`src/rtl/data_bus_interface_pkg.sv`:
```
// Shared types for the data-side bus interface stage.
// Exports bus_state_t, bus_req_t, DEFAULT_BUS_TIMEOUT and word_align().
package data_bus_interface_pkg;

    typedef logic [31:0] uint32;

    typedef enum logic [1:0] {
        BUS_IDLE,
        BUS_ACTIVE,
        BUS_DONE
    } bus_state_t;

    typedef struct packed {
        uint32      addr;
        uint32      wdata;
        logic [3:0] be;
        logic       we;
    } bus_req_t;

    localparam int DEFAULT_BUS_TIMEOUT = 16;

    localparam logic [3:0] BE_WORD = 4'b1111;

    localparam uint32 WORD_MASK = 32'hFFFF_FFFC;

    function automatic uint32 word_align(input uint32 a);
        return a & WORD_MASK;
    endfunction

endpackage

```
`src/rtl/data_bus_interface_timeout.sv`:
```
// Wait-state counter that flags a bus beat running out of time.
// Ports: clk, rst_n, clear_i, enable_i -> expired_o (count reached LIMIT-1).
module bus_timeout_counter #(
    parameter int LIMIT = 16,
    parameter int CNT_W = $clog2(LIMIT + 1)
) (
    input  logic clk,
    input  logic rst_n,
    input  logic clear_i,
    input  logic enable_i,
    output logic expired_o
);

    localparam logic [CNT_W-1:0] LAST = CNT_W'(LIMIT - 1);

    logic [CNT_W-1:0] cnt_q;
    logic [CNT_W-1:0] cnt_d;

    assign expired_o = (cnt_q == LAST);

    // Saturate at LAST so a caller that keeps enable high
    // does not wrap back into a "fresh" window.
    always_comb begin
        cnt_d = cnt_q;
        if (clear_i) begin
            cnt_d = '0;
        end else if (enable_i && !expired_o) begin
            cnt_d = cnt_q + CNT_W'(1);
        end
    end

    always_ff @(posedge clk) begin
        if (!rst_n) begin
            cnt_q <= '0;
        end else begin
            cnt_q <= cnt_d;
        end
    end

endmodule

```
`src/rtl/data_bus_interface.sv`:
```
// Data bus interface: runs one word-aligned valid/ready beat per memory
// access, stalls the pipeline meanwhile, returns the raw read word.
// Ports: clk, rst_n; req_* / exception from the memory stage;
// stall, rdata, rdata_valid, bus_error to the pipeline;
// bus_valid/we/addr/wdata/be out and bus_ready/rdata/err in on the bus.
module data_bus_interface
    import data_bus_interface_pkg::*;
#(
    parameter int TIMEOUT_CYCLES = DEFAULT_BUS_TIMEOUT,
    parameter int CNT_W          = $clog2(TIMEOUT_CYCLES + 1)
) (
    input  logic        clk,
    input  logic        rst_n,
    input  logic        req_read,
    input  logic        req_write,
    input  logic [31:0] req_addr,
    input  logic [31:0] req_wdata,
    input  logic [3:0]  req_mask,
    input  logic        exception,
    output logic        stall,
    output logic [31:0] rdata,
    output logic        rdata_valid,
    output logic        bus_error,
    output logic        bus_valid,
    output logic        bus_we,
    output logic [31:0] bus_addr,
    output logic [31:0] bus_wdata,
    output logic [3:0]  bus_be,
    input  logic        bus_ready,
    input  logic [31:0] bus_rdata,
    input  logic        bus_err
);

    bus_state_t state_q;
    bus_state_t state_d;
    bus_req_t   req_q;
    bus_req_t   req_d;
    logic       err_q;
    logic       err_d;
    uint32      rdata_q;
    uint32      rdata_d;

    logic in_idle;
    logic in_bus;
    logic in_done;
    logic accept;
    logic tmo_expired;

    assign in_idle = (state_q == BUS_IDLE);
    assign in_bus  = (state_q == BUS_ACTIVE);
    assign in_done = (state_q == BUS_DONE);

    // A store with an empty mask was already suppressed upstream,
    // so it never reaches the bus. Read+write together is a write.
    // Gating with rst_n keeps stall low while reset is held.
    always_comb begin
        accept = 1'b0;
        if (rst_n && !exception) begin
            if (req_write) begin
                accept = (req_mask != 4'b0000);
            end else begin
                accept = req_read;
            end
        end
    end

    bus_timeout_counter #(
        .LIMIT (TIMEOUT_CYCLES),
        .CNT_W (CNT_W)
    ) u_tmo (
        .clk       (clk),
        .rst_n     (rst_n),
        .clear_i   (in_idle && accept),
        .enable_i  (in_bus && !bus_ready),
        .expired_o (tmo_expired)
    );

    always_comb begin
        state_d = state_q;
        req_d   = req_q;
        err_d   = err_q;
        rdata_d = rdata_q;
        case (state_q)
            BUS_IDLE: begin
                if (accept) begin
                    state_d     = BUS_ACTIVE;
                    req_d.addr  = word_align(req_addr);
                    req_d.wdata = req_wdata;
                    req_d.be    = req_write ? req_mask : BE_WORD;
                    req_d.we    = req_write;
                    err_d       = 1'b0;
                end
            end
            BUS_ACTIVE: begin
                // Exceptions are ignored here: a started beat completes.
                if (bus_ready) begin
                    state_d = BUS_DONE;
                    err_d   = bus_err;
                    if (!req_q.we) begin
                        rdata_d = bus_rdata;
                    end
                end else if (tmo_expired) begin
                    state_d = BUS_DONE;
                    err_d   = 1'b1;
                end
            end
            BUS_DONE: begin
                // Pipeline advances this cycle; never re-accept.
                state_d = BUS_IDLE;
            end
            default: begin
                state_d = BUS_IDLE;
            end
        endcase
    end

    always_ff @(posedge clk) begin
        if (!rst_n) begin
            state_q <= BUS_IDLE;
            req_q   <= '0;
            err_q   <= 1'b0;
            rdata_q <= '0;
        end else begin
            state_q <= state_d;
            req_q   <= req_d;
            err_q   <= err_d;
            rdata_q <= rdata_d;
        end
    end

    assign stall       = in_bus || (in_idle && accept);
    assign rdata       = rdata_q;
    assign rdata_valid = in_done;
    assign bus_error   = in_done && err_q;
    assign bus_valid   = in_bus;
    assign bus_we      = req_q.we;
    assign bus_addr    = req_q.addr;
    assign bus_wdata   = req_q.wdata;
    assign bus_be      = req_q.be;

endmodule

```
`config.mk`:
```
export PLATFORM = ihp-sg13g2
export DESIGN_NAME = data_bus_interface
export DESIGN_NICKNAME = d
export VERILOG_FILES = /design/src/rtl/data_bus_interface_pkg.sv /design/src/rtl/data_bus_interface_timeout.sv /design/src/rtl/data_bus_interface.sv
export SDC_FILE = /design/constraint.sdc
export NUM_CORES = 1
export LEC_CHECK = 0
export BUFFER_PORTS_ARGS = -buffer_cell sg13g2_buf_2
export CORE_AREA = 18 18 146 149
export CTS_BUF_LIST = sg13g2_buf_16
export DETAILED_ROUTE_END_ITERATION = 7
export DIE_AREA = 0 0 164 167
export GPL_TIMING_DRIVEN = 1
export PLACE_DENSITY = 0.85
export REMOVE_ABC_BUFFERS = 1
export SLEW_MARGIN = 10
export SYNTH_ARGS = -nofsm -noshare
export SYNTH_HDL_FRONTEND = slang
export SYNTH_SLANG_ARGS = --single-unit
```
`constraint.sdc`:
```
create_clock -name clk -period 1.55 [get_ports clk]
set_input_delay 0.155 -clock clk [delete_from_list [all_inputs] [get_ports clk]]
set_output_delay 0.155 -clock clk [all_outputs]
set_load 0.05 [all_outputs]
```
==> impl_results.md, run 1 <==
* Status: complete, but fails checks
* Failing checks: fanout limit
* Tapcell Cnt at 0
* Largest net degree at the start of global routing at 17
* Total CTS buffers at 17
* Fmax achieved at roughly 780 MHz
* Final Cell Area at ~12000 um^2
* Maxcap violations at 0
* CTS tree: built
* Hold crit path type: in2reg
* Power Density at slightly below 600 nW/um^2
* Worst path arrival time at 1.35 ns
* Num ports at about 210
* Hold Path Stages at 3
* Crit path launch: state_q[0]
* Footprint of the multi-input gates at a little under 3000 um^2
* Maximum vdd drop at between 0.03 and 0.04 V
* Sum Neg Setup Slack at 0 ns
* Leading area contributor after synthesis: dfrbpq_1
* Post-Synthesis Cells at between 400 and 500
* Post-synth top cells: dfrbpq_1, nand2_1, o21ai_1
* Number of port buffers at ~210
* Skew-Pair Late Insertion Delay at ~0.21 ns
* Routed Antenna Nets at 0
* Die extent in x at 164 um
* Library cells used by synthesis at 26
* Yosys reg bits at roughly 110
* Required time of the critical path at around 1.6 ns
* Final net count at between 900 and 1000
* Placeable Area at 16410 um^2
* CTS resizes at 0
* Sink Count at 107
* Share of layout cells above drive strength 1 at between 20% and 30%
* Vias in the first global route at ~4700
* Slew HR at 87.53%
* Placed Area at roughly 11000 um^2
* Ys flop type: dfrbpq_1
* CP Capture Type: register
* HPWL Detailed at approximately 17 mm
* Count leader, synth: dfrbpq_1
* Area growth syn-to-layout at 42.62%
* Crit Reg-Reg Startpoint: state_q[0]
* Root Driver: buf_16
* Starting Density at between 50% and 60%
* Post-Layout Cell Count at between 800 and 900
* Drt wl/cell at around 25 um
* Post-Route Utilization at ~74%
* Register Area at 5242 um^2
* Clk slew on worst S/H paths at 0.03 ns
* First-pass GRT wire length at approximately 32 mm
* Top post-synthesis cells by area: dfrbpq_1, nand2_1, o21ai_1, nand3_1, nand2b_1
* Sequential element share of the synthesized area at 61.32%
* Final min period at between 1 and 1.5 ns
* RSZ-0062 raised after global routing: no
* Yosys warning count at 1
* Fin. Hold Viols at 0
* First-pass DRT Iterations at 4
* R2R depth at 6
* Worst slew pin tran at roughly 0.31 ns
* Crit Path Max Fanout at 6
* Leakage power at roughly 350 nW
* Routability Congestion at 0.5775
* Vias post-DR at between 4000 and 5000
* Worst Skew at between 0.003 and 0.004 ns
* GR Overflow Total at 0
* Post-synth top area share at around 61%
* Inst Count DP at around 830
* H-tree depth at 4
* Post-CTS setup buffers at 0
* Final WL at about 21 mm
* Antenna violations before repair at 0
* Period utilization at 82.19%
* Max-fanout violation count at 1
* Startpoint types: register
* Setup violations, final at 0
* All-layer global routing usage at roughly a tenth
* Post-Syn Area per Cell at around 17 um^2
* Die Y at 167 um
* CP Class: reg2reg
* Final slew viol count at 0
* DR vias/cell at approximately 5.2
* DRC at 0
* Hold buffer count at cts at 0
* CTS Buffer Depth at 2
* Site Rows at 34
* Full die area at 27390 um^2
* Post-Synthesis Cell Area at approximately 8500 um^2
* Diode count at 0
* Hold Crit Start: req_wdata[19]
* Number of DRC markers in iteration 0 at between 200 and 250
* Fillcell total at 742
registers in the layout (all words and copies together), names as in the netlist:
signal and count:
bus_addr 30, bus_wdata 32, rdata 32, u_tmo.cnt_q 5, state_q 2, err_q 1
bus_we 1, bus_be 4
per-stage QoR:
step / setup WS (ns) / power (W) / hold WS (ns)
2_1_floorplan: -1.398 / 0.004393 / 0.2536
3_3_place_gp: 0.2847 / 0.004676 / 0.2824
3_5_place_dp: 0.2534 / 0.004695 / 0.2854
4_1_cts: 0.2598 / 0.007064 / 0.09072
5_1_grt: 0.1303 / 0.007220 / 0.09290
6_report: 0.2760 / 0.007032 / 0.1064
path summary, 6_finish.rpt:
check | slack, ns | end
hold reg to reg | 0.29 | bus_addr[12]
setup / recovery | 0.28 | bus_wdata[27]
setup reg to reg | 0.28 | bus_wdata[27]
hold / removal | 0.11 | bus_wdata[19]
placed cells by master, fill, tap and decap left out, types with 4 or more instances in the layout:
| cell type | synthesis | routed |
|---|---|---|
| a21oi_1 | 35 | 35 |
| nor3_1 | 7 | 7 |
| inv_1 | 4 | 9 |
| nand2b_1 | 38 | 38 |
| o21ai_1 | 66 | 66 |
| dfrbpq_1 | 107 | 107 |
| nand3_1 | 65 | 65 |
| tiehi | 1 | 107 |
| buf_16 | 0 | 17 |
| and2_1 | 4 | 4 |
| buf_2 | 12 | 215 |
| nor2_1 | 6 | 6 |
| nand2_1 | 102 | 102 |
| buf_1 | 30 | 56 |
metal layers:
metal / vias up / GRT usage, % / routed length (um)
Metal5: - / 0 / 0
Metal1: 2348 / - / -
Metal4: 0 / 0.6521 / 732
Metal3: 98 / 16.33 / 9626
Metal2: 1965 / 24.93 / 10660
layout make-up:
cell class / instances / share of cell area, %
timing repair buffer: 274 / 19.84
tie: 109 / 6.489
multi-input combinational: 336 / 23.89
inverter: 5 / 0.2381
clock buffer: 17 / 6.325
clock inverter: 5 / 0.2232
sequential: 107 / 43.00
report_power, final:
group / switching [W] / internal [W]
logic: 0.000478 / 0.000223
registers: 0.0000514 / 0.00392
clock network: 0.000766 / 0.00159
worst max-delay path, stage by stage, from the launching register on:
cell and delay (ns):
dfrbpq_1 0.18, or2_1 0.12, nor4_2 0.21, buf_1 0.21, buf_1 0.19, nand3_1 0.16
o21ai_1 0.06
logic make-up (layout without fill, tap and decap cells):
group                  count (synthesis)  count (layout)  share of synthesized area, %
multiplexers                           1               1                        0.2123
flip-flops                           107             107                         61.32
AND/OR/NAND/NOR                      231             231                         22.67
AO/OA/AOI/OAI                        104             104                         11.19
other                                  2             109                        0.1698
buffers and inverters                 48             301                         4.436
(Power assumes the default switching activity.)
==> run 2: changes to the inputs <==
- CORE_AREA: 18 18 146 149 -> 18 18 159 162
- DIE_AREA: 0 0 164 167 -> 0 0 177 180
- PLACE_DENSITY: 0.85 -> 0.74
- clock period: 1.55 -> 1.1 ns (I/O delays scaled with it)
==> run 2 against run 1 <==
Effect of this change: the flow finishes with violations (fanout limit, setup timing); clock-buffer cell count did not move; highest routed layer is now Metal5; first-iteration DRC count is 54% higher; register-to-register slack worse by 0.30 ns; power increased by 43%; die area increased by 16%; largest cell class unchanged; utilization fell by 8.3 points; via count up 1.5%; non-clock buffer count up 21; sequential power is 41% higher; hold slack lost 0.048 ns; cell count rose by 2.5%; wire length grew 3.8%.
==> impl_results.md, run 2 (same netlist as run 1, synthesis figures left out) <==
* Status: complete, but fails checks
* Failing checks: fanout limit, setup timing
* Vias in the first global route at between 4000 and 5000
* Sink Count at ~110
* Worst path arrival time at about 1.2 ns
* Clk slew on worst S/H paths at about 0.03 ns
* Fin. Hold Viols at 0
* Metal3 wire length at around 9.8 mm
* H-tree depth at 4
* Placed Area at between 10000 and 15000 um^2
* Setup ws final at -0.02198 ns
* Crit path launch: state_q[0]
* Crit Reg-Reg Startpoint: state_q[0]
* Share of layout cells above drive strength 1 at between 30 and 40%
* Max-fanout violation count at 1
* Die extent in x at between 150 and 200 um
* Full die area at approximately 32000 um^2
* Slew HR at approximately 93%
* CTS tree: built
* Final Cell Area at around 13000 um^2
* Site Rows at 37
* Number of DRC markers in iteration 0 at around 310
* Fillcell total at 966
* Fmax achieved at 891.3 MHz
* Maximum vdd drop at approximately 0.023 V
* Power Density at roughly 780 nW/um^2
* Final net count at between 900 and 1000
* Sum Neg Setup Slack at -0.02745 ns
* Diode count at 0
* Final WL at approximately 22 mm
* DR vias/cell at 5.120
* Number of port buffers at 207
* Worst Skew at approximately 0.004 ns
* Maxcap violations at 0
* CTS Buffer Depth at 2
* First-pass DRT Iterations at 4
* All-layer global routing usage at 9.009%
* DRC at 0
* DR WL Metal4 at about 440 um
* Period utilization at 102.0%
* Total CTS buffers at 17
* Placeable Area at around 20000 um^2
* CP Capture Type: register
* Tapcell Cnt at 0
* Final min period at about 1.1 ns
* Final Power at around 0.01 W
* Num ports at 212
* Startpoint types: register
* Hold buffer count at cts at 0
* Internal reg-to-reg setup slack at -0.02 ns
* Crit Path Max Fanout at 8
* Pre-CTS WS at -0.07303 ns
* Hold Crit Start: req_addr[15]
* Commonest non-fill, non-tap cell in the layout: buf_2
* Leakage power at approximately 520 nW
* Root Driver: buf_16
* Commonest cells after routing, fill and taps aside: buf_2, dfrbpq_1, tiehi
* Required time of the critical path at around 1.2 ns
* Drt wl/cell at 24.96 um
* Antenna violations before repair at 0
* Routed Antenna Nets at 0
* Largest net degree at the start of global routing at 17
* Area growth syn-to-layout at 51.94%
* GR Overflow Total at 0
* Routability Congestion at approximately 0.61
* HPWL Detailed at 17.61 mm
* Skew-Pair Late Insertion Delay at between 0.2 and 0.25 ns
* Vias post-DR at about 4500
* Metal2 Wirelength at ~12 mm
* CP Class: reg2reg
* DR top layer: Metal5
* First-pass GRT wire length at roughly 33 mm
* Worst slew pin tran at 0.1782 ns
* Die Y at ~180 um
* Final slew viol count at 0
* RSZ-0062 raised after global routing: yes
* Hold crit path type: in2reg
* Setup violations, final at 5
* Starting Density at roughly 43%
[run 2: worst paths after layout]
check,endpoint,cells after the start
setup / recovery,bus_wdata[31],8
hold / removal,bus_addr[15],3
setup reg to reg,bus_wdata[31],8
hold reg to reg,bus_wdata[21],2
[run 2: where the power goes]
| part | internal [W] | switching (W) |
|---|---|---|
| logic | 0.000427 | 0.000703 |
| registers | 0.00553 | 0.0000719 |
| clock network | 0.00224 | 0.00111 |
[run 2: stage by stage]
| step | util, % | instances | hold slack (ns) |
|---|---|---|---|
| finish | 66.03 | 874 | 0.05814 |
| global route | 66.03 | 874 | 0.04852 |
| CTS | 65.10 | 869 | 0.04335 |
| detailed placement | 59.26 | 842 | 0.2757 |
| global placement | 59.26 | 842 | 0.2737 |
| floorplan | - | 557 | 0.2086 |
[run 2: routing by layer]
metal   GRT usage, %  up-vias
Metal4       0.05520        4
Metal1             -     2404
Metal3         14.40      101
Metal5             0        -
Metal2         22.36     1966
[run 2: final cells by class]
| type | count | area, um^2 | area share (%) |
|---|---|---|---|
| clock inverters | 5 | 27.22 | 0.2096 |
| flip-flops and latches | 107 | 5242 | 40.36 |
| tie cells | 109 | 791.1 | 6.091 |
| repair buffers | 295 | 3155 | 24.29 |
| clock buffers | 17 | 771.1 | 5.937 |
| inverters | 5 | 30.84 | 0.2375 |
| multi-input cells | 336 | 2970 | 22.87 |
[run 2: critical path, stage by stage, from the launching register on]
cell and delay (ns):
dfrbpq_1 0.18, or2_1 0.12, nor4_2 0.14, buf_2 0.13, buf_8 0.10, buf_16 0.09, buf_8 0.07, nand3_1 0.08
o21ai_1 0.07
[run 2: timing repair]
item                       in CTS  in global routing
resized for setup              38                 25
pin swaps                      15                 13
setup buffers                   5                  5
setup endpoints to repair      76                105
==> run 3: changes to the inputs <==
- CORE_AREA: 18 18 159 162 -> 18 18 157 160
- CTS_BUF_LIST: sg13g2_buf_16 -> sg13g2_buf_8
- DIE_AREA: 0 0 177 180 -> 0 0 175 178
- PLACE_DENSITY: 0.74 -> 0.76
==> run 3 against run 2 <==
Effect of this change: the flow still finishes with violations (fanout limit, setup timing); clock skew is 0.0014 ns lower; clock-buffer cell count stayed put; sequential cell count unchanged; critical endpoint is now stall.
==> impl_results.md, run 3 (same netlist as run 1, synthesis figures left out) <==
* Final slew viol count at 0
* Clk slew on worst S/H paths at approximately 0.03 ns
* CP bufs+invs at 2
* Metal3 Use GR at between 10% and 20%
* Final Cell Area at ~13000 um^2
* Die Y at ~180 um
* Max-fanout violation count at 1
* Num ports at 212
* Root Driver: buf_8
* CP Capture Type: output port
* Crit path launch: state_q[1]
* Sum Neg Setup Slack at -0.08606 ns
* Die extent in x at roughly 180 um
* Total CTS buffers at 17
* Slew HR at between 90% and 100%
* Sink Count at 107
* Setup ws final at -0.03106 ns
* Required time of the critical path at ~1 ns
* Setup violations, final at 8
* Status: complete, but fails checks
* Leakage power at roughly 510 nW
* Placeable Area at roughly 19000 um^2
* Period utilization at 102.8%
* Failing checks: fanout limit, setup timing
* Commonest cells after routing, fill and taps aside: buf_2, dfrbpq_1, tiehi
* Vias in the first global route at 4582
* Vias post-DR at between 4000 and 5000
* FF-to-FF End: bus_wdata[22]
* Site Rows at 37
* Commonest non-fill, non-tap cell in the layout: buf_2
* Fmax achieved at 884.1 MHz
* Share of layout cells above drive strength 1 at ~32%
* Final min period at ~1.1 ns
* RSZ-0062 raised after global routing: yes
* Power Density at 689.2 nW/um^2
* Number of DRC markers in iteration 0 at 235
* CP cell instances: or2_1, nor4_2, buf_8, nand2_2, nand2_2, buf_8
* Fin. Hold Viols at 0
* First-pass DRT Iterations at 4
* DRC at 0
* Hold crit path type: in2reg
* Antenna violations before repair at 0
* CTS tree: built
* Placed Area at roughly 12000 um^2
* CTS Buffer Depth at 2
* Maximum vdd drop at 0.008520 V
* Fillcell total at 955
* Crit Reg-Reg Startpoint: state_q[1]
* Worst Skew at ~0.0026 ns
* Maxcap violations at 0
* R2R depth at 7
* Kind of cell adding the most delay to the critical path: simple AND/OR/NAND/NOR gates
* GRT busiest layer: Metal2
* Starting Density at between 40 and 50%
* Max incr delay on CP at about 0.18 ns
* Internal reg-to-reg setup slack at -0.02 ns
* Full die area at 31150 um^2
* First-pass GRT wire length at 31.36 mm
* Crit path depth at 6
* H-tree depth at 4
* Final WL at about 22 mm
* Startpoint types: register
* Routed Antenna Nets at 0
* All-layer global routing usage at 8.972%
* Metal2 GRT Util at a little under a quarter
* DR vias/cell at a little over 5
* Critical path's slowest cell: dfrbpq_1
* Tapcell Cnt at 0
* Skew-Pair Late Insertion Delay at between 0.2 and 0.25 ns
* Worst slew pin tran at around 0.16 ns
* Final net count at a little under 1000
* Critical path capture point: stall
* Worst path arrival time at ~1.0 ns
* Metal4 Use GR at 0%
* Drt wl/cell at approximately 25 um
* GR Overflow Total at 0
* Largest net degree at the start of global routing at 17
* HPWL Detailed at about 18 mm
* Crit Path Max Fanout at 4
* CP Class: reg2out
* Diode count at 0
* Area growth syn-to-layout at 49.61%
* Routability Congestion at approximately 0.58
* Number of port buffers at around 210
## run 3: routing by layer
metal,vias up,wire (um)
Metal4,0,695
Metal5,-,0
Metal2,2002,11850
Metal3,94,8976
Metal1,2394,-
## run 3: area by class of cell
| cell class | count | area (um^2) | area share (%) |
|---|---|---|---|
| clock inverter | 5 | 27.22 | 0.2128 |
| clock buffer | 17 | 401.0 | 3.136 |
| multi-input combinational | 336 | 2965 | 23.18 |
| timing repair buffer | 292 | 3333 | 26.06 |
| inverter | 5 | 29.03 | 0.2270 |
| sequential | 107 | 5242 | 40.99 |
| tie | 109 | 791.1 | 6.186 |
## run 3: power breakdown
part | switching, W | internal [W]
Combinational | 0.000702 | 0.000456
Sequential | 0.0000708 | 0.00552
Clock | 0.000927 | 0.00114
## run 3: worst min-delay path by stage
stage                  startpoint       endpoint  slack [ns]  cells past startpoint
finish               req_addr[18]   bus_addr[18]        0.04                      3
detailed placement   req_addr[15]   bus_addr[15]        0.28                      3
global placement    req_wdata[29]  bus_wdata[29]        0.27                      3
CTS                 bus_rdata[17]      rdata[17]        0.03                      3
global route         req_addr[27]   bus_addr[27]        0.02                      3
floorplan            req_addr[10]   bus_addr[10]        0.21                      2
## run 3: through the flow
stage	power [W]	std cells	worst slack [ns]	hold slack (ns)	util, %
detailed placement	0.006653	843	-0.05853	0.2795	60.09
global route	0.009073	871	-0.09553	0.02152	65.91
floorplan	0.006190	557	-1.803	0.2086	-
finish	0.008813	871	-0.03106	0.04403	65.91
CTS	0.008759	867	-0.07363	0.02685	63.24
global placement	0.006629	843	-0.03800	0.2745	60.09
## run 3: timing repair
action	in CTS	in global routing
setup endpoints to repair	55	105
pin swaps	3	49
setup buffers	2	6
hold buffers	0	0
resized for setup	29	46
## run 3: tightest hold or removal path, stage by stage
cell	delay [ns]
buf_2	0.06
nand3_1	0.03
o21ai_1	0.04
